This run uses the IHP SG13G2 PDK with a modified .lib file. The gates' delay, capacitance and power values were changed, so the results differ from those of the original IHP SG13G2. The other PDK files (.lef, .gds, wire RC) are unchanged.

==> config.mk <==
export PLATFORM = ihp-sg13g2
export DESIGN_NAME = alu_arbiter
export DESIGN_NICKNAME = d
export VERILOG_FILES = /design/src/rtl/alu_arbiter.sv
export SDC_FILE = /design/constraint.sdc
export NUM_CORES = 1
export LEC_CHECK = 0
export ABC_AREA = 1
export BUFFER_PORTS_ARGS = -buffer_cell sg13g2_buf_2
export CORE_ASPECT_RATIO = 0.75
export CORE_MARGIN = 20
export CORE_UTILIZATION = 49
export DETAILED_ROUTE_END_ITERATION = 6
export LIB_FILES = /design/modified/sg13g2_stdcell_typ_1p20V_25C.lib
export PLACE_DENSITY = 0.93
export SETUP_SLACK_MARGIN = 0.02
export SYNTH_ARGS = -nofsm -noshare
export SYNTH_HDL_FRONTEND = slang
export SYNTH_SLANG_ARGS = --single-unit
==> constraint.sdc <==
create_clock -name CLK -period 0.9 [get_ports CLK]
set_input_delay 0.135 -clock CLK [delete_from_list [all_inputs] [get_ports CLK]]
set_output_delay 0.135 -clock CLK [all_outputs]
set_load 0.01 [all_outputs]
==> src/rtl/alu_arbiter.sv <==
//-----------------------------------------------------------------------------
// alu_arbiter
// Two-requester arbiter/sequencer in front of a shared combinational ALU.
// A winner's operands/opcode are registered onto the ALU inputs. The block
// waits LATENCY cycles for the ALU to settle, then captures RESULT/ZERO and
// pulses the winner's DONE strobe for one cycle.
//
// Optional feature macro: ALU_ARB_RR_EN
//   defined   -> round-robin between requesters using the LAST pointer
//   undefined -> fixed priority, requester 0 always wins a conflict
//
// Ports
//   CLK, RESET                 clock, asynchronous active-low reset
//   REQ0/REQ1                  level requests
//   DATA1_x, DATA2_x, SELECT_x operands/opcode of requester x
//   GNT0/GNT1                  one-cycle grant strobe (operands captured)
//   DONE0/DONE1                one-cycle completion strobe
//   RESULT, ZERO               captured ALU outputs, held until next capture
//   BUSY                       high while an operation is in EXEC or DONE
//   ALU_DATA1/2, ALU_SELECT    registered drive to the ALU
//   ALU_RESULT, ALU_ZERO       ALU outputs
//-----------------------------------------------------------------------------
`timescale 1ns/1ps

module alu_arbiter #(
   parameter int unsigned WIDTH   = 8,
   parameter int unsigned LATENCY = 2
) (
   input  logic             CLK,
   input  logic             RESET,
   input  logic             REQ0,
   input  logic             REQ1,
   input  logic [WIDTH-1:0] DATA1_0,
   input  logic [WIDTH-1:0] DATA2_0,
   input  logic [2:0]       SELECT_0,
   input  logic [WIDTH-1:0] DATA1_1,
   input  logic [WIDTH-1:0] DATA2_1,
   input  logic [2:0]       SELECT_1,
   output logic             GNT0,
   output logic             GNT1,
   output logic             DONE0,
   output logic             DONE1,
   output logic [WIDTH-1:0] RESULT,
   output logic             ZERO,
   output logic             BUSY,
   output logic [WIDTH-1:0] ALU_DATA1,
   output logic [WIDTH-1:0] ALU_DATA2,
   output logic [2:0]       ALU_SELECT,
   input  logic [WIDTH-1:0] ALU_RESULT,
   input  logic             ALU_ZERO
);

   localparam int unsigned CNT_W = 4;
   // Keep the wait count inside the legal 1..15 window even if misconfigured.
   localparam int unsigned LAT_C = (LATENCY < 1)  ? 1  :
                                   (LATENCY > 15) ? 15 : LATENCY;

   typedef enum logic [1:0] {
      ST_IDLE = 2'd0,
      ST_EXEC = 2'd1,
      ST_DONE = 2'd2
   } state_e;

   state_e             state_q;
   logic [CNT_W-1:0]   cnt_q;
   logic               owner_q;     // 0: requester 0 owns the ALU, 1: requester 1
   logic               gnt0_q, gnt1_q;
   logic               done0_q, done1_q;
   logic [WIDTH-1:0]   result_q;
   logic               zero_q;
   logic               busy_q;
   logic [WIDTH-1:0]   alu_d1_q, alu_d2_q;
   logic [2:0]         alu_sel_q;
   logic               win_c;

`ifdef ALU_ARB_RR_EN
   logic               last_q;      // most recently served requester
`endif

   // Winner selection among currently asserted requests.
   always_comb begin
      win_c = 1'b0;
      if (REQ0 && REQ1) begin
`ifdef ALU_ARB_RR_EN
         win_c = ~last_q;
`else
         win_c = 1'b0;
`endif
      end else if (REQ1) begin
         win_c = 1'b1;
      end
   end

   // Sequencer: grant, settle wait, capture, completion strobe.
   always_ff @(posedge CLK or negedge RESET) begin
      if (!RESET) begin
         state_q   <= ST_IDLE;
         cnt_q     <= '0;
         owner_q   <= 1'b0;
         gnt0_q    <= 1'b0;
         gnt1_q    <= 1'b0;
         done0_q   <= 1'b0;
         done1_q   <= 1'b0;
         result_q  <= '0;
         zero_q    <= 1'b0;
         busy_q    <= 1'b0;
         alu_d1_q  <= '0;
         alu_d2_q  <= '0;
         alu_sel_q <= '0;
`ifdef ALU_ARB_RR_EN
         last_q    <= 1'b1;
`endif
      end else begin
         // Strobes are single-cycle unless set again below.
         gnt0_q  <= 1'b0;
         gnt1_q  <= 1'b0;
         done0_q <= 1'b0;
         done1_q <= 1'b0;

         unique case (state_q)
            ST_IDLE: begin
               if (REQ0 || REQ1) begin
                  owner_q   <= win_c;
                  alu_d1_q  <= win_c ? DATA1_1  : DATA1_0;
                  alu_d2_q  <= win_c ? DATA2_1  : DATA2_0;
                  alu_sel_q <= win_c ? SELECT_1 : SELECT_0;
                  gnt0_q    <= ~win_c;
                  gnt1_q    <= win_c;
                  busy_q    <= 1'b1;
                  cnt_q     <= CNT_W'(LAT_C - 1);
                  state_q   <= ST_EXEC;
               end
            end

            ST_EXEC: begin
               if (cnt_q != '0) begin
                  cnt_q <= cnt_q - CNT_W'(1);
               end else begin
                  result_q <= ALU_RESULT;
                  zero_q   <= ALU_ZERO;
                  done0_q  <= ~owner_q;
                  done1_q  <= owner_q;
`ifdef ALU_ARB_RR_EN
                  last_q   <= owner_q;
`endif
                  state_q  <= ST_DONE;
               end
            end

            ST_DONE: begin
               // Requests seen here are deliberately ignored; they are
               // re-evaluated on the next IDLE edge.
               busy_q  <= 1'b0;
               state_q <= ST_IDLE;
            end

            default: begin
               busy_q  <= 1'b0;
               state_q <= ST_IDLE;
            end
         endcase
      end
   end

   assign GNT0       = gnt0_q;
   assign GNT1       = gnt1_q;
   assign DONE0      = done0_q;
   assign DONE1      = done1_q;
   assign RESULT     = result_q;
   assign ZERO       = zero_q;
   assign BUSY       = busy_q;
   assign ALU_DATA1  = alu_d1_q;
   assign ALU_DATA2  = alu_d2_q;
   assign ALU_SELECT = alu_sel_q;

endmodule

==> ihp-sg13g2_excerpts/config.mk <==
# Some lines of ihp-sg13g2/config.mk
# A value set with ?= is a default, which the design's own settings replace.
export DONT_USE_CELLS += \
sg13g2_lgcp_1 \
sg13g2_sighold \
sg13g2_slgcp_1 \
sg13g2_dfrbp_2
export IO_PLACER_V ?= Metal2
export IO_PLACER_H ?= Metal3
export MIN_ROUTING_LAYER    ?= Metal2
export MAX_ROUTING_LAYER    ?= Metal5
==> ihp-sg13g2_excerpts/tech.lef <==
# Some lines of ihp-sg13g2/lef/sg13g2_tech.lef
LAYER Metal2
  TYPE ROUTING ;
  DIRECTION VERTICAL ;
  PITCH 0.48 ;
  WIDTH 0.20 ;
END Metal2
LAYER Metal3
  TYPE ROUTING ;
  DIRECTION HORIZONTAL ;
  PITCH 0.42 ;
  WIDTH 0.20 ;
END Metal3
LAYER Metal4
  TYPE ROUTING ;
  DIRECTION VERTICAL ;
  PITCH 0.48 ;
  WIDTH 0.20 ;
END Metal4
LAYER Metal5
  TYPE ROUTING ;
  DIRECTION HORIZONTAL ;
  PITCH 0.42 ;
  WIDTH 0.20 ;
END Metal5
# Some lines of ihp-sg13g2/lef/sg13g2_stdcell.lef
SITE CoreSite
  CLASS CORE ;
  SIZE 0.48 BY 3.78 ;
END CoreSite
==> ihp-sg13g2_excerpts/setRC.tcl <==
# Some lines of ihp-sg13g2/setRC.tcl
# Resistance in kohm and capacitance in pF, per um of wire. Final timing uses extracted values instead.
set_layer_rc -layer Metal2 -resistance 2.53519E-03 -capacitance 1.69121E-04
set_layer_rc -layer Metal3 -resistance 1.54329E-03 -capacitance 1.82832E-04
set_layer_rc -layer Metal4 -resistance 6.31424E-04 -capacitance 1.66454E-04
set_layer_rc -layer Metal5 -resistance 6.84051E-04 -capacitance 8.57431E-05
set_wire_rc -signal -resistance 2.07259E-03 -capacitance 1.73072E-04
set_wire_rc -clock -resistance 2.48603E-03 -capacitance 1.44812E-04
==> ihp-sg13g2_excerpts/modified/cells.lib <==
/* Modified .lib (not the original IHP SG13G2 values) */
/* An excerpt, not the whole library; the values are the modified ones that the flow read. It holds,
   for a selection of cell families, the type with the most instances after synthesis of the first
   run. Some cells of the worst setup path after synthesis of the first run are included. Some of
   that path's arcs have their delay table, with only the index points near the path's slews and
   loads. Of an arc's conditions, only those that set its delay on the path are kept. The other
   tables are samples, cut to their first index points. Other cells, attributes and tables are
   omitted. */
/* /design/modified/sg13g2_stdcell_typ_1p20V_25C.lib (modified) */
library (sg13g2_stdcell_typ_1p20V_25C) {
  delay_model : table_lookup;
  capacitive_load_unit (1,pf);
  leakage_power_unit : "1pW";
  time_unit : "1ns";
  voltage_unit : "1V";
  input_threshold_pct_fall : 50;
  input_threshold_pct_rise : 50;
  nom_voltage : 1.2;
  output_threshold_pct_fall : 50;
  output_threshold_pct_rise : 50;
  slew_lower_threshold_pct_fall : 20;
  slew_lower_threshold_pct_rise : 20;
  slew_upper_threshold_pct_fall : 80;
  slew_upper_threshold_pct_rise : 80;
  power_lut_template (POWER_7x7ds1) {
    variable_1 : input_transition_time;
    variable_2 : total_output_net_capacitance;
  }
  lu_table_template (TIMING_DELAY_7x7ds1) {
    variable_1 : input_net_transition;
    variable_2 : total_output_net_capacitance;
  }
  power_lut_template (passive_POWER_7x1ds1) {
    variable_1 : input_transition_time;
  }
  cell (sg13g2_a21o_1) {
    area : 12.7008;
    cell_leakage_power : 189.955;
    pin (X) {
      direction : "output";
      function : "((A1*A2)+B1)";
      timing () {
        related_pin : "A1";
        timing_sense : positive_unate;
        timing_type : combinational;
        cell_rise (TIMING_DELAY_7x7ds1) {
          index_1 ("0.0186, 0.0966");
          index_2 ("0.001, 0.0234, 0.039");
          values ( \
            "0.0662303, 0.124197, 0.160288", \
            "0.0956473, 0.153716, 0.18979" \
          );
        }
      }
    }
    pin (A1) {
      direction : "input";
      capacitance : 0.00288063;
      rise_capacitance : 0.00287258;
      fall_capacitance : 0.0028887;
    }
    pin (A2) {
      direction : "input";
      capacitance : 0.00297578;
      rise_capacitance : 0.00302247;
      fall_capacitance : 0.00292908;
    }
    pin (B1) {
      direction : "input";
      capacitance : 0.00278953;
      rise_capacitance : 0.00285772;
      fall_capacitance : 0.00272135;
    }
  }
  cell (sg13g2_buf_4) {
    area : 14.5152;
    pin (X) {
      direction : "output";
      function : "A";
      timing () {
        related_pin : "A";
        timing_sense : positive_unate;
        timing_type : combinational;
        cell_rise (TIMING_DELAY_7x7ds1) {
          index_1 ("0.0186, 0.0966");
          index_2 ("0.001, 0.0936");
          values ( \
            "0.0772403, 0.159654", \
            "0.122693, 0.206396" \
          );
        }
      }
    }
    pin (A) {
      direction : "input";
      capacitance : 0.00322087;
      rise_capacitance : 0.0033575;
      fall_capacitance : 0.00308425;
    }
  }
  cell (sg13g2_buf_8) {
    area : 23.5872;
    cell_leakage_power : 755.032;
    pin (X) {
      direction : "output";
      function : "A";
      timing () {
        related_pin : "A";
        timing_sense : positive_unate;
        timing_type : combinational;
        cell_rise (TIMING_DELAY_7x7ds1) {
          index_1 ("0.0186, 0.0966, 0.174");
          index_2 ("0.001, 0.1872");
          values ( \
            "0.0608987, 0.140295", \
            "0.10211, 0.182788", \
            "0.128921, 0.211739" \
          );
        }
      }
    }
    pin (A) {
      direction : "input";
      capacitance : 0.00745223;
      rise_capacitance : 0.0075767;
      fall_capacitance : 0.00732777;
    }
  }
  cell (sg13g2_dfrbpq_1) {
    area : 48.9888;
    cell_leakage_power : 321.625;
    pin (Q) {
      direction : "output";
      function : "IQ";
      timing () {
        related_pin : "CLK";
        timing_sense : non_unate;
        timing_type : rising_edge;
        cell_rise (TIMING_DELAY_7x7ds1) {
          index_1 ("0.0186, 0.0966");
          index_2 ("0.001, 0.0234, 0.039");
          values ( \
            "0.140681, 0.1994, 0.238385", \
            "0.174495, 0.233732, 0.272821" \
          );
        }
      }
    }
    pin (CLK) {
      direction : "input";
      capacitance : 0.00290816;
      rise_capacitance : 0.00311782;
      fall_capacitance : 0.00266357;
      internal_power () {
        rise_power (passive_POWER_7x1ds1) {
          index_1 ("0.0186, 0.0966");
          values ( \
            "0.0141399, 0.0136454" \
          );
        }
      }
    }
    pin (D) {
      direction : "input";
      capacitance : 0.0014906;
      rise_capacitance : 0.00148001;
      fall_capacitance : 0.00150121;
    }
    pin (RESET_B) {
      direction : "input";
      capacitance : 0.00534099;
      rise_capacitance : 0.00535142;
      fall_capacitance : 0.0053323;
    }
    ff (IQ,IQN) {
      clear : "RESET_B'";
      clocked_on : "CLK";
      next_state : "D";
    }
  }
  cell (sg13g2_inv_1) {
    area : 5.4432;
    cell_leakage_power : 40.9521;
    pin (Y) {
      direction : "output";
      function : "!(A)";
      timing () {
        related_pin : "A";
        timing_sense : negative_unate;
        timing_type : combinational;
        cell_rise (TIMING_DELAY_7x7ds1) {
          index_1 ("0.0186, 0.0966");
          index_2 ("0.001, 0.0234");
          values ( \
            "0.0141896, 0.0585789", \
            "0.027485, 0.0878915" \
          );
        }
      }
    }
    pin (A) {
      direction : "input";
      capacitance : 0.0029248;
      rise_capacitance : 0.00297758;
      fall_capacitance : 0.00287202;
    }
  }
  cell (sg13g2_mux2_1) {
    area : 18.144;
    cell_leakage_power : 211.852;
    pin (X) {
      direction : "output";
      function : "(!S*A0)+(S*A1)";
      timing () {
        related_pin : "S";
        timing_sense : negative_unate;
        timing_type : combinational;
        when : "(A0 * !A1)";
        cell_fall (TIMING_DELAY_7x7ds1) {
          index_1 ("0.0186, 0.0966, 0.174");
          index_2 ("0.001, 0.0234");
          values ( \
            "0.105341, 0.15556", \
            "0.130714, 0.180878", \
            "0.146882, 0.196956" \
          );
        }
      }
      internal_power () {
        related_pin : "S";
        rise_power (POWER_7x7ds1) {
          index_1 ("0.0186, 0.0966, 0.174");
          index_2 ("0.001, 0.0234");
          values ( \
            "0.0146136, 0.0152264", \
            "0.0144665, 0.0150482", \
            "0.0144163, 0.014884" \
          );
        }
      }
    }
    pin (A0) {
      direction : "input";
      capacitance : 0.00316983;
      rise_capacitance : 0.00321823;
      fall_capacitance : 0.00312141;
    }
    pin (A1) {
      direction : "input";
      capacitance : 0.00328846;
      rise_capacitance : 0.00333667;
      fall_capacitance : 0.00324024;
    }
    pin (S) {
      direction : "input";
      capacitance : 0.00575735;
      rise_capacitance : 0.00581011;
      fall_capacitance : 0.00570459;
    }
  }
  cell (sg13g2_nand2_1) {
    area : 7.2576;
    cell_leakage_power : 68.2463;
    pin (Y) {
      direction : "output";
      function : "!(A*B)";
      timing () {
        related_pin : "A";
        timing_sense : negative_unate;
        timing_type : combinational;
        cell_rise (TIMING_DELAY_7x7ds1) {
          index_1 ("0.0186, 0.0966, 0.174");
          index_2 ("0.001, 0.0234");
          values ( \
            "0.0186288, 0.0712254", \
            "0.0358386, 0.106201", \
            "0.044427, 0.133913" \
          );
        }
      }
    }
    pin (A) {
      direction : "input";
      capacitance : 0.00314566;
      rise_capacitance : 0.00319113;
      fall_capacitance : 0.0031002;
    }
    pin (B) {
      direction : "input";
      capacitance : 0.00324615;
      rise_capacitance : 0.00337467;
      fall_capacitance : 0.00311762;
    }
  }
  cell (sg13g2_nor2_2) {
    area : 10.8864;
    cell_leakage_power : 184.106;
    pin (Y) {
      direction : "output";
      function : "!(A+B)";
      timing () {
        related_pin : "B";
        timing_sense : negative_unate;
        timing_type : combinational;
        cell_fall (TIMING_DELAY_7x7ds1) {
          index_1 ("0.0186, 0.0966");
          index_2 ("0.001, 0.0234, 0.039");
          values ( \
            "0.0162008, 0.0390405, 0.053345", \
            "0.0316793, 0.0713808, 0.0897408" \
          );
        }
      }
    }
    pin (A) {
      direction : "input";
      capacitance : 0.00661578;
      rise_capacitance : 0.00656366;
      fall_capacitance : 0.00666791;
    }
    pin (B) {
      direction : "input";
      capacitance : 0.00638892;
      rise_capacitance : 0.00655628;
      fall_capacitance : 0.00622156;
    }
  }
  cell (sg13g2_o21ai_1) {
    area : 9.072;
    cell_leakage_power : 78.5168;
    pin (Y) {
      direction : "output";
      function : "!((A1+A2)*B1)";
      timing () {
        related_pin : "B1";
        timing_sense : negative_unate;
        timing_type : combinational;
        when : "(!A1 * A2)";
        cell_rise (TIMING_DELAY_7x7ds1) {
          index_1 ("0.0186, 0.0966");
          index_2 ("0.001, 0.0234, 0.039");
          values ( \
            "0.0193964, 0.0768586, 0.115552", \
            "0.0369941, 0.108969, 0.148504" \
          );
        }
      }
      internal_power () {
        related_pin : "B1";
        rise_power (POWER_7x7ds1) {
          index_1 ("0.0186, 0.0966, 0.174");
          index_2 ("0.001, 0.0234");
          values ( \
            "0.00198506, 0.00258703", \
            "0.00180529, 0.00231037", \
            "0.00197909, 0.00214082" \
          );
        }
      }
    }
    pin (A1) {
      direction : "input";
      capacitance : 0.00310183;
      rise_capacitance : 0.00318705;
      fall_capacitance : 0.00301661;
    }
    pin (A2) {
      direction : "input";
      capacitance : 0.00307335;
      rise_capacitance : 0.00324534;
      fall_capacitance : 0.00290137;
    }
    pin (B1) {
      direction : "input";
      capacitance : 0.00295286;
      rise_capacitance : 0.00303565;
      fall_capacitance : 0.00287007;
    }
  }
  cell (sg13g2_xor2_1) {
    area : 14.5152;
    cell_leakage_power : 199.602;
    pin (X) {
      direction : "output";
      function : "(A^B)";
      timing () {
        related_pin : "A";
        timing_sense : non_unate;
        timing_type : combinational;
        cell_rise (TIMING_DELAY_7x7ds1) {
          index_1 ("0.0186, 0.0966");
          index_2 ("0.001, 0.0234");
          values ( \
            "0.0411083, 0.133467", \
            "0.0611377, 0.156637" \
          );
        }
      }
    }
    pin (A) {
      direction : "input";
      capacitance : 0.00494093;
      rise_capacitance : 0.00499974;
      fall_capacitance : 0.00488212;
    }
    pin (B) {
      direction : "input";
      capacitance : 0.00441662;
      rise_capacitance : 0.00448642;
      fall_capacitance : 0.00434683;
    }
  }
}
The following results are with the modified .lib, not the original.
# After elaboration in Yosys (flattened, before gate mapping)
# Index checks and enable logic that the tools add are counted.
# word_totals
out_inout_bits	33
regBits	40
in_bits	51
word_cells	53
# op_classes
eq_ne	4
n_addsub	1
n_reduce_logical	10
bitwise	4
muxes	21
# op_table
op	n
2-to-1 mux 8 bit	2
2-to-1 mux 1 bit	11
2-to-1 mux 4 bit	2
one-hot mux 4 bit (2 select lines)	1
AND reduction 2 bit	4
!= test 2 bit, second input constant	3
2-to-1 mux 2 bit	2
inverter 1 bit	4
one-hot mux 2 bit (2 select lines)	1
nonzero test 4 bit	1
subtractor 4 x 1 -> 4 bit, second input constant	1
2-to-1 mux 3 bit	1
AND reduction 3 bit	1
== test 2 x 1 -> 1 bit, second input constant	1
zero test 2 bit	1
one-hot mux 1 bit (2 select lines)	1
nonzero test 2 bit	1
logical AND 1 bit	1
logical OR 1 bit	1

# Longest topological paths before layout
# Gate-level depths: netlist of the first run.
# depth
depth_word	5
mapped_depth	7

# Least setup slack after synthesis of the first run
# Ideal clock, no wire load.
# synth_path
path_type	reg-to-reg
start	register state_q[1]
end	register alu_d1_q[0], in the netlist ALU_DATA1[0]
required_time_ns	0.793
setup_slack_ns	0.209
path_buffers	2
path_stages_with_launch	6
period_less_slack_ns	0.691
setup_time_ns	0.107
t_arrival_ns	0.584
path_cell_list	dfrbpq_1 -> nor2_2 -> o21ai_1 -> buf_4 -> buf_8 -> mux2_1
# synth_via
elab_chain_cells	2
# synth_rtl
item	line	source
start, declared	64	state_e state_q;
start signal, assigned	97	state_q <= ST_IDLE;
start signal, assigned	131	state_q <= ST_EXEC;
start signal, assigned	146	state_q <= ST_DONE;
zero test 2 bit	120	unique case (state_q)
AND reduction 2 bit (no line)	--	
end signal, assigned	124	alu_d1_q <= win_c ? DATA1_1 : DATA1_0;
end, declared	72	logic [WIDTH-1:0] alu_d1_q, alu_d2_q;
# Every way passes these cells.
# A chain may end at the register's enable or synchronous reset.

# Final worst setup path of the first run
# layout_path
start	register state_q[1]
end	register alu_sel_q[2], in the netlist ALU_SELECT[2]
# layout_via
elab_chain_cells	2
# layout_rtl
item	line	source
zero test 2 bit	120	
AND reduction 2 bit (no line)	--	
end signal, assigned	126	alu_sel_q <= win_c ? SELECT_1 : SELECT_0;
end, declared	73	logic [2:0] alu_sel_q;
# Every way passes these cells.

# The excerpt's cells in the synthesized netlist of the first run
# synth_cells_by_type
lib_cell	n	area_um2
dfrbpq_1	40	1959.6
nand2_1	38	275.8
inv_1	35	190.5
o21ai_1	31	281.2
mux2_1	19	344.7
buf_8	5	117.9
nor2_2	4	43.5
buf_4	2	29.0
xor2_1	1	14.5
a21o_1	1	12.7
types not in the excerpt (9)	18	159.7
all cells	194	3429.2

# Cell delays on the worst setup path before layout of the first run
# Ideal clock, no wire load.
# synth_launch
path_type	reg-to-reg
launch_clock_arrival_ns	0.0000
# synth_arcs
lib_cell	pins	edge_in_out	input_slew_ns	fanout	load_pF	cell_delay_ns	t_out_ns
dfrbpq_1	CLK to Q	rise to rise	0.0000	4	0.0162	0.1723	0.1723
nor2_2	B to Y	rise to fall	0.0678	2	0.0057	0.0330	0.2053
o21ai_1	B1 to Y	fall to rise	0.0225	1	0.0034	0.0264	0.2317
buf_4	A to X	rise to rise	0.0508	8	0.0379	0.1290	0.3607
buf_8	A to X	rise to rise	0.0600	10	0.0581	0.1073	0.4681
mux2_1	S to X	rise to fall	0.0474	1	0.0015	0.1158	0.5839
# synth_path_end
t_arrival_ns	0.5839
required_time_ns	0.7927
setup_slack_ns	0.2088

The following results are with the modified .lib, not the original.
==> results of run 1 <==
[cells by family (layout without fill, tap and decap cells)]
family / count (synthesis) / after routing / share of synthesized area [%]
multiplexers: 19 / 19 / 10.1
AO/OA/AOI/OAI: 33 / 33 / 8.84
XOR/XNOR: 1 / 1 / 0.423
AND/OR/NAND/NOR: 55 / 55 / 12.8
flip-flops: 40 / 40 / 57.1
buffers and inverters: 46 / 154 / 10.7
[metrics by stage]
step                area [um^2]  cells  hold WS [ns]
floorplan                  3430    194         0.214
global placement           4210    292         0.234
detailed placement         4210    292         0.237
CTS                        4340    301        0.0297
global route               4360    302        0.0193
finish                     4360    302        0.0419
[area by class of cell]
| cell class | instances | area (um^2) | area share (%) |
|---|---|---|---|
| inverter | 37 | 205 | 4.70 |
| sequential | 40 | 1960 | 45.0 |
| clock buffer | 9 | 131 | 3.00 |
| timing repair buffer | 108 | 962 | 22.1 |
| multi-input combinational | 108 | 1100 | 25.3 |
[routing by layer]
metal,vias to the layer above,routed length (um),GRT usage (%)
Metal3,38,3180,10.6
Metal4,2,248,0
Metal1,856,-,-
Metal5,-,3,0
Metal2,690,3890,17.7
[power groups by stage]
stage | registers [mW] | clock network, mW | logic (mW)
3_5_place_dp | 4.84 | 0 | 2.47
4_1_cts | 4.81 | 0.783 | 2.48
3_3_place_gp | 4.81 | 0 | 2.39
6_report | 4.80 | 0.770 | 2.48
5_1_grt | 4.87 | 0.854 | 2.71
2_1_floorplan | 4.93 | 0 | 1.56
[cell usage in the layout (no fill, tap or decap), types with 2 or more instances in the layout]
cell type / Yosys / routed
buf_2: 1 / 90
dfrbpq_1: 40 / 40
nand2_1: 38 / 38
inv_1: 35 / 35
o21ai_1: 31 / 31
mux2_1: 19 / 19
buf_1: 1 / 16
buf_4: 2 / 11
nand3_1: 5 / 5
nor2_1: 4 / 4
nor2_2: 4 / 4
inv_2: 2 / 2
nand2_2: 2 / 2
[critical path: cells and delay by family (launching register included)]
kind,cells,cell delay [ns]
buffers and inverters,1,0.23
flip-flops,1,0.20
multiplexers,1,0.16
AO/OA/AOI/OAI,1,0.08
AND/OR/NAND/NOR,1,0.05
[flip-flops by register name, summed over array words and instances, names as in the netlist, 2 cells and up]
register    flops
ALU_DATA1       8
ALU_DATA2       8
ALU_SELECT      3
RESULT          8
cnt_q           4
state_q         2
[repair_timing]
item,4_1_cts,5_1_grt
endpoints found under the setup margin,1,5
setup buffers,0,1
resized for setup,1,2
cloned,0,0
hold buffers,0,0
[worst paths after layout]
kind                            endpoint  slack [ns]  depth (start not counted)
max                        ALU_SELECT[2]        0.08                          4
min                            RESULT[6]        0.04                          3
max reg2reg                ALU_SELECT[2]        0.08                          4
min reg2reg                         BUSY        0.25                          2
max in group asynchronous   ALU_DATA1[6]        0.46                          2
min in group asynchronous       cnt_q[2]        0.21                          2
==> out/metrics.csv, run 1 <==
stage,metric,value,unit
setup_path,CP startpoint,state_q[1],
timing,max_slew headroom,89.5,%
timing,Worst-Margin Slew,0.263,ns
grt,first-pass GRT wire length,11.2,mm
synth,Mapped Cells,194,
timing,fin crit share,90.6,%
grt,global route overflow,0,
setup_path,"Arr. time, crit path",0.95,ns
route,initial DRC count,88,
pwr,sequential fraction of design power,59.6,%
setup_path,Worst Setup End Kind,flip-flop,
pwr,P per Cell Area,1850,nW/um^2
synth,share of the synthesized area in the top cell type,57.1,%
setup_path,"slowest stage delay, CP",0.23,ns
clock_tree,# clock sinks,40,
route,wire length per cell,24.2,um
final_layout,number of antenna cells inserted,0,
min_path,Hold Path Origin,ALU_RESULT[6],
timing,clock skew,0.00487,ns
grt,Tot GR Track Use,6.89,%
setup_path,Setup CP Type,flip-flop to flip-flop,
pwr,Pint,6.36,mW
synth,top post-synthesis cells by count,"40 x dfrbpq_1, 38 x nand2_1, 35 x inv_1",
timing,final setup vio count,0,
floorplan,num ports,84,
timing,final slew viol count,0,
pwr,Logic pwr share,30.8,%
grt,initial antenna violation count,0,
grt,largest net degree at the start of global routing,9,
setup_path,crit path max fanout,7,
route,routed via count,1586,
floorplan,Die Y-Extent,112,um
timing,max-fanout violation count,0,
synth,register area share after synthesis,57.1,%
final_layout,final core utilization,66.7,%
final_layout,fill count,307,
synth,"top cells by area, synth","dfrbpq_1 57%, mux2_1 10%, o21ai_1 8.2%, nand2_1 8.0%, inv_1 5.6%",
pwr,Pwr Total,8.05,mW
final_layout,synth-to-layout area growth,27.1,%
placed_design,DPL Wire Length,6.08,mm
route,drt pass-1 iters,4,
job,Max-Cap Viols,0,
floorplan,# rows,18,
timing,min cycle time layout,0.815,ns
grt,vias in the first global route,1673,
timing,Fin. Hold Viols,0,
placed_design,IO buf count,83,
clock_tree,"Clk Latency, worst-skew pair",0.24,ns
floorplan,chip width,137,um
clock_tree,Root Driver,buf_4,
setup_path,CP Data Required Time,1.03,ns
synth,dominant synthesized flop cell,dfrbpq_1,
clock_tree,Num CTS Buffers,9,
run_status,status,"complete, no violations",
pwr,leak pwr,138,nW
synth,top-count cell post-synth,dfrbpq_1,
clock_tree,CTS tree,done,
setup_path,CP Cell Sequence,nor2_2 -> o21ai_1 -> buf_2 -> mux2_1,
placed_design,post-place setup slack,0.0383,ns
synth,Yosys reg bits,40,
synth,Synth Cell Area,3430,um^2
setup_path,Setup crit start kind,flip-flop,
clock_tree,"Reg clk slew, reported paths",0.04,ns
final_layout,share of cells above drive strength 1,36.4,%
route,Detail Route Antenna Nets,0,
timing,RSZ-0062 raised after global routing,true,
clock_tree,Max clock buf depth,2,
synth,"area leader, netlist",dfrbpq_1,
pwr,Switching Fraction,21.0,%
timing,setup ws final,0.0849,ns
timing,Fmax achieved,1.23,GHz
setup_path,worst r2r src,state_q[1],
route,drt drc,0,
setup_path,Critical Path Slowest Stage Cell,buf_2,
synth,Mapped Nets,245,
min_path,Hold WC Path Type,input port to flip-flop,
route,Vias per Instance,5.25,
placed_design,RD Place Congestion,0.599,
synth,Post-Syn Area per Cell,17.7,um^2
pwr,switching pwr,1.69,mW
pwr,worst vdd ir,28.0,mV
synth,YS warnings,1,
clock_tree,H-tree depth,3,
floorplan,tap cells,0,
pwr,Clock power frac,9.6,%
timing,Fin Setup TNS,0,ns
floorplan,DIE AREA,15400,um^2
floorplan,Starting Density,52.5,%
floorplan,Core Region,6530,um^2
route,DRT Wirelength,7.32,mm
synth,Unique masters post-synth,19,
final_layout,Nets,355,
Power figures use the tool's default switching activity.
==> inputs of run 2 (changes only) <==
--- a/config.mk
+++ b/config.mk
@@ -5,15 +5,15 @@
 export SDC_FILE = /design/constraint.sdc
 export NUM_CORES = 1
 export LEC_CHECK = 0
-export ABC_AREA = 1
 export BUFFER_PORTS_ARGS = -buffer_cell sg13g2_buf_2
 export CORE_ASPECT_RATIO = 0.75
 export CORE_MARGIN = 20
 export CORE_UTILIZATION = 49
 export DETAILED_ROUTE_END_ITERATION = 6
 export LIB_FILES = /design/modified/sg13g2_stdcell_typ_1p20V_25C.lib
-export PLACE_DENSITY = 0.93
+export PLACE_DENSITY = 0.94
 export SETUP_SLACK_MARGIN = 0.02
+export SKIP_LAST_GASP = 1
 export SYNTH_ARGS = -nofsm -noshare
 export SYNTH_HDL_FRONTEND = slang
 export SYNTH_SLANG_ARGS = --single-unit
The following results are with the modified .lib, not the original.
==> run 2 against run 1 <==
Non-clock buffer count is 11 higher. Design area down 2.2%. Synthesized cell count decreased by 13%. Sequential share of layout area rose by 1.0 points. Combinational power decreased by 10%. Global-route usage shrank 0.12 points. Largest cell class unchanged. Critical path depth unchanged. Fmax increased by 0.63%. Critical endpoint is now RESULT[7]. Clock skew about the same. Largest power group unchanged. Setup slack gained 0.0051 ns.
==> out/metrics.csv, run 2 <==
stage,metric,value,unit,change
clock_tree,CTS tree,done,,
route,DR WL Metal4,23,um,-91%
pwr,leak pwr,134,nW,-2.5%
synth,share of the synthesized area in the top cell type,59.5,%,+2.3 points
clock_tree,"Clk Latency, worst-skew pair",0.24,ns,about the same
final_layout,number of antenna cells inserted,0,,unchanged
placed_design,IO buf count,83,,unchanged
route,DRT Wirelength,7.20,mm,-1.6%
floorplan,tap cells,0,,unchanged
floorplan,Starting Density,51.5,%,-1.0 points
timing,setup ws final,0.0899,ns,+0.00507 ns
synth,register area share after synthesis,59.5,%,+2.3 points
pwr,switching pwr,1.61,mW,-4.8%
grt,Tot GR Track Use,6.77,%,-0.12 points
synth,Unique masters post-synth,22,,+3
clock_tree,"Reg clk slew, reported paths",0.04,ns,about the same
floorplan,num ports,84,,unchanged
grt,global route overflow,0,,unchanged
synth,top-count cell post-synth,dfrbpq_1,,
floorplan,chip width,135,um,-1.4%
route,highest routed layer,Metal4,,
floorplan,DIE AREA,15000,um^2,-2.7%
pwr,P per Cell Area,1800,nW/um^2,-2.4%
setup_path,Setup crit start kind,flip-flop,,
final_layout,most frequent cells in the layout,"93 x buf_2, 40 x dfrbpq_1, 26 x buf_1",,
setup_path,"Arr. time, crit path",0.95,ns,about the same
clock_tree,# clock sinks,40,,unchanged
job,Max-Cap Viols,0,,unchanged
timing,max-fanout violation count,0,,unchanged
timing,Fin. Hold Viols,0,,unchanged
grt,first-pass GRT wire length,10.9,mm,-3.2%
clock_tree,CTS Hold Bufs,0,,unchanged
route,initial DRC count,51,,-42%
pwr,Logic pwr share,28.9,%,-1.9 points
setup_path,CP Data Required Time,1.04,ns,about the same
clock_tree,Root Driver,buf_4,,
timing,final setup vio count,0,,unchanged
placed_design,post-place setup slack,0.0465,ns,+0.00818 ns
synth,Synth Cell Area,3290,um^2,-3.9%
route,drt pass-1 iters,4,,unchanged
route,routed via count,1521,,-4.1%
final_layout,share of cells above drive strength 1,36.9,%,+0.51 points
clock_tree,Max clock buf depth,2,,unchanged
clock_tree,Num CTS Buffers,9,,unchanged
pwr,sequential fraction of design power,61.1,%,+1.5 points
timing,final slew viol count,0,,unchanged
synth,"area leader, netlist",dfrbpq_1,,
timing,RSZ-0062 raised after global routing,true,,
synth,"top cells by area, synth","dfrbpq_1 59%, o21ai_1 6.3%, a21oi_1 5.5%, nor2b_1 5.5%, buf_8 5.0%",,
timing,max_slew headroom,89.7,%,+0.19 points
route,wire length per cell,25.1,um,+3.5%
setup_path,Setup CP Type,flip-flop to flip-flop,,
timing,Fin Setup TNS,0,ns,unchanged
timing,clock skew,0.00513,ns,+0.000259 ns
clock_tree,H-tree depth,3,,unchanged
pwr,Clock power frac,10.0,%,+0.4 points
synth,YS warnings,1,,unchanged
grt,initial antenna violation count,0,,unchanged
timing,fin crit share,90.0,%,-0.56 points
pwr,Pwr Total,7.68,mW,-4.6%
setup_path,Worst Setup End Kind,flip-flop,,
synth,Yosys reg bits,40,,unchanged
run_status,status,"complete, no violations",,
pwr,worst vdd ir,11.5,mV,-59%
pwr,Switching Fraction,21.0,%,-0.044 points
route,wl on Metal2,3.70,mm,-5.0%
route,Metal3 WL post-DR,3.48,mm,+9.5%
final_layout,"commonest non-fill, non-tap cell in the layout",buf_2,,
timing,min cycle time layout,0.810,ns,-0.00508 ns
grt,largest net degree at the start of global routing,9,,unchanged
pwr,Pint,6.07,mW,-4.5%
synth,Post-Syn Area per Cell,19.5,um^2,+10%
synth,Mapped Nets,220,,-10%
synth,Mapped Cells,169,,-13%
setup_path,crit path max fanout,5,,-2
floorplan,# rows,18,,unchanged
grt,vias in the first global route,1637,,-2.2%
placed_design,RD Place Congestion,0.573,,-4.2%
final_layout,synth-to-layout area growth,29.3,%,
floorplan,Core Region,6400,um^2,-2.0%
route,Vias per Instance,5.30,,+0.91%
min_path,Hold WC Path Type,input port to flip-flop,,
synth,dominant synthesized flop cell,dfrbpq_1,,
route,Detail Route Antenna Nets,0,,unchanged
timing,Fmax achieved,1.23,GHz,+0.63%
placed_design,DPL Wire Length,6.09,mm,+0.12%
synth,top post-synthesis cells by count,"40 x dfrbpq_1, 23 x o21ai_1, 21 x nand2_1",,
final_layout,Nets,340,,-4.2%
floorplan,Die Y-Extent,111,um,-1.3%
timing,Worst-Margin Slew,0.258,ns,-0.00481 ns
timing,WHS,0.0625,ns,+0.0206 ns
route,drt drc,0,,unchanged
run 2: cell types whose count changed in the layout (fill, tap and decap cells not counted), sizes merged, moves of 4 or more:
cell   previous run  this run
nand2            40        22
nor2              8         4
buf             117       128
inv              37         3
a21oi             1        20
mux2             19         9
nor2b             1        22
o21ai            31        23
run 2: through the flow:
stage | utilization, % | area [um^2] | cells
final | 66.6 | 4260 | 287
after CTS | 66.2 | 4240 | 285
after detailed placement | 64.2 | 4110 | 276
after floorplan | - | 3290 | 169
after global placement | 64.2 | 4110 | 276
after global routing | 66.6 | 4260 | 287
run 2: cell type report:
cell class,instances,area [um^2]
inverter,3,16.3
fill,317,2140
clock buffer,9,131
multi-input combinational,116,1120
sequential,40,1960
timing repair buffer,119,1030
run 2: power by group through the flow:
stage / Sequential, mW / Clock (mW) / Combinational, mW
after floorplan: 4.84 / 0 / 1.32
after global placement: 4.70 / 0 / 2.13
after detailed placement: 4.73 / 0 / 2.20
after CTS: 4.70 / 0.782 / 2.20
after global routing: 4.75 / 0.858 / 2.41
final: 4.69 / 0.770 / 2.22
run 2: cell families (layout without fill, tap and decap cells):
logic type	Yosys count	in the layout	share of synthesized area (%)
muxes	9	9	4.96
and+or+nand+nor	63	63	16.9
DFF	40	40	59.5
buffers and inverters	13	131	6.50
AOI/OAI and AO/OA	44	44	12.2
run 2: per-layer routing:
metal	track usage (%)	vias up
Metal1	-	850
Metal2	15.9	655
Metal3	11.6	16
Metal4	0	0
Metal5	0	-
run 2: path summary, 6_finish.rpt:
path / endpoint / slack [ns] / from / depth (start not counted)
worst max-delay path: RESULT[7] / 0.09 / cnt_q[2] / 4
worst min-delay path: RESULT[5] / 0.06 / ALU_RESULT[5] / 2
worst max register to register: RESULT[7] / 0.09 / cnt_q[2] / 4
worst min register to register: ALU_DATA1[6] / 0.24 / ALU_DATA1[6] / 2
max in group asynchronous: ALU_DATA2[6] / 0.46 / RESET / 2
min in group asynchronous: ALU_DATA1[7] / 0.26 / RESET / 2
run 2: repair_timing:
| action | in CTS | in global routing |
|---|---|---|
| setup buffers | 0 | 2 |
| resized for setup | 0 | 4 |
| setup endpoints to repair | 0 | 13 |
run 2: critical path, cell delays in order (launching register included):
cell and delay (ns):
dfrbpq_1 0.20, nor4_2 0.14, nand2_2 0.09, buf_1 0.15, mux2_1 0.12
==> inputs of run 3 (changes only) <==
--- a/config.mk
+++ b/config.mk
@@ -11,7 +11,7 @@
 export CORE_UTILIZATION = 49
 export DETAILED_ROUTE_END_ITERATION = 6
 export LIB_FILES = /design/modified/sg13g2_stdcell_typ_1p20V_25C.lib
-export PLACE_DENSITY = 0.94
+export PLACE_DENSITY = 0.92
 export SETUP_SLACK_MARGIN = 0.02
 export SKIP_LAST_GASP = 1
 export SYNTH_ARGS = -nofsm -noshare
==> constraint.sdc (replaced) <==
create_clock -name CLK -period 0.9 [get_ports CLK]
set_input_delay 0.135 -clock CLK [delete_from_list [all_inputs] [get_ports CLK]]
set_output_delay 0.135 -clock CLK [all_outputs]
set_load 0.1 [all_outputs]
The following results are with the modified .lib, not the original.
==> run 3 against run 2 <==
Combinational power increased by 95%. First-iteration DRC count up 16%. Critical path depth is 1 higher. Die area did not move. Critical endpoint is now ALU_DATA1[0]. Setup slack lost 0.012 ns. Register-to-register slack hardly changed.
==> out/metrics.csv, run 3 (synthesis gave the netlist of run 2 again) <==
stage,metric,value,unit,change
setup_path,CP Cell Sequence,nor2_1 -> o21ai_1 -> buf_2 -> buf_2 -> o21ai_1,,
timing,Worst-Margin Slew,0.245,ns,-0.0129 ns
final_layout,final core utilization,66.0,%,-0.51 points
route,drt drc,0,,unchanged
timing,Fin Setup TNS,0,ns,unchanged
pwr,leak pwr,137,nW,+2.1%
timing,setup ws final,0.0782,ns,-0.0118 ns
final_layout,design area,4230,um^2,-0.77%
floorplan,num ports,84,,unchanged
setup_path,Setup CP Type,flip-flop to flip-flop,,
pwr,worst vdd ir,21.1,mV,+83%
pwr,Clock power frac,7.8,%,-2.2 points
grt,largest net degree at the start of global routing,9,,unchanged
grt,Tot GR Track Use,6.56,%,-0.21 points
floorplan,# rows,18,,unchanged
grt,global route overflow,0,,unchanged
min_path,Hold WC Path Type,input port to flip-flop,,
setup_path,Setup crit start kind,flip-flop,,
clock_tree,# clock sinks,40,,unchanged
clock_tree,Max clock buf depth,2,,unchanged
timing,max-fanout violation count,0,,unchanged
floorplan,tap cells,0,,unchanged
route,Vias per Instance,5.38,,+1.5%
setup_path,"slowest stage delay, CP",0.19,ns,about the same
pwr,sequential fraction of design power,47.9,%,-13 points
clock_tree,Num CTS Buffers,9,,unchanged
setup_path,"Arr. time, crit path",0.95,ns,about the same
final_layout,fill count,312,,-1.6%
route,routed via count,1512,,-0.59%
pwr,switching pwr,3.69,mW,+130%
floorplan,Starting Density,51.5,%,unchanged
pwr,Pint,6.09,mW,+0.30%
timing,final setup vio count,0,,unchanged
job,Max-Cap Viols,0,,unchanged
timing,fin crit share,91.3,%,+1.3 points
placed_design,DPL Wire Length,5.63,mm,-7.6%
route,drt pass-1 iters,4,,unchanged
floorplan,chip width,135,um,unchanged
floorplan,Core Region,6400,um^2,unchanged
timing,min cycle time layout,0.822,ns,+0.0118 ns
placed_design,post-place setup slack,0.0695,ns,+0.0230 ns
pwr,P per Cell Area,2310,nW/um^2,+28%
route,DRT Wirelength,6.92,mm,-4.0%
final_layout,most frequent cells in the layout,"95 x buf_2, 40 x dfrbpq_1, 23 x o21ai_1",,
setup_path,critical path buffer and inverter count,2,,+1
timing,RSZ-0062 raised after global routing,true,,
route,Detail Route Antenna Nets,0,,unchanged
placed_design,IO buf count,83,,unchanged
timing,clock skew,0.00440,ns,-0.000729 ns
clock_tree,"Reg clk slew, reported paths",0.04,ns,about the same
clock_tree,CTS tree,done,,
setup_path,CP Data Required Time,1.03,ns,about the same
clock_tree,"Clk Latency, worst-skew pair",0.24,ns,about the same
floorplan,DIE AREA,15000,um^2,unchanged
clock_tree,Root Driver,buf_4,,
pwr,Logic pwr share,44.2,%,+15 points
route,initial DRC count,59,,+16%
final_layout,"commonest non-fill, non-tap cell in the layout",buf_2,,
final_layout,number of antenna cells inserted,0,,unchanged
setup_path,Critical Path Slowest Stage Cell,dfrbpq_1,,
timing,Fin. Hold Viols,0,,unchanged
setup_path,Worst Setup End Kind,flip-flop,,
clock_tree,CTS Hold Bufs,0,,unchanged
clock_tree,H-tree depth,3,,unchanged
placed_design,DP Area,4080,um^2,-0.57%
timing,final slew viol count,0,,unchanged
grt,vias in the first global route,1591,,-2.8%
grt,first-pass GRT wire length,10.6,mm,-2.4%
final_layout,Nets,334,,-1.8%
final_layout,share of cells above drive strength 1,38.8,%,+1.9 points
grt,initial antenna violation count,0,,unchanged
run_status,status,"complete, no violations",,
floorplan,Die Y-Extent,111,um,unchanged
pwr,Switching Fraction,37.7,%,+17 points
route,wire length per cell,24.6,um,-1.9%
placed_design,RD Place Congestion,0.559,,-2.6%
timing,Fmax achieved,1.22,GHz,-1.4%
timing,max_slew headroom,90.2,%,+0.52 points
final_layout,synth-to-layout area growth,28.3,%,
setup_path,crit path max fanout,8,,+3
setup_path,"CP delay by family, top",buffers and inverters,,
==> run 3: cell types whose count changed in the layout (fill, tap and decap cells not counted), sizes merged <==
| cell | before | now |
|---|---|---|
| buf | 128 | 122 |
==> run 3: power groups by stage <==
stage               combinational [mW]  clock [mW]  sequential (mW)
floorplan                         1.32           0             6.96
global placement                  4.25           0             4.71
detailed placement                4.30           0             4.72
CTS                               4.32       0.788             4.69
global route                      4.54       0.854             4.74
finish                            4.32       0.766             4.69
==> run 3: repair_timing <==
action	CTS	global route
setup buffers	0	0
resized for setup	0	5
setup endpoints to repair	0	18
==> run 3: metal layers <==
metal   vias up  wire length, um  track usage, %
Metal5        -               23               0
Metal1      831                -               -
Metal4        3               92          0.0634
Metal2      653             3500            15.8
Metal3       25             3300            10.9
==> run 3: final timing paths <==
check	cells after the start	end	from	slack [ns]
worst min register to register	2	ALU_DATA2[6]	ALU_DATA2[6]	0.24
worst max register to register	5	ALU_DATA1[0]	state_q[0]	0.08
min in group asynchronous	1	ALU_DATA2[7]	RESET	0.13
worst max-delay path	5	ALU_DATA1[0]	state_q[0]	0.08
worst min-delay path	2	RESULT[7]	ALU_RESULT[7]	0.07
max in group asynchronous	2	ALU_DATA2[0]	RESET	0.51
==> run 3: stage by stage <==
stage / std cells / hold WS, ns / power (mW)
2_1_floorplan: 169 / 0.215 / 8.28
3_5_place_dp: 272 / 0.235 / 9.03
5_1_grt: 281 / 0.0450 / 10.1
3_3_place_gp: 272 / 0.232 / 8.96
4_1_cts: 281 / 0.0572 / 9.79
6_report: 281 / 0.0672 / 9.77
==> run 3: layout make-up <==
class	instances	area [um^2]	share of cell area [%]
inverters	3	16.3	0.386
flip-flops and latches	40	1960	46.4
repair buffers	113	1000	23.6
clock buffers	9	131	3.09
multi-input cells	116	1120	26.5
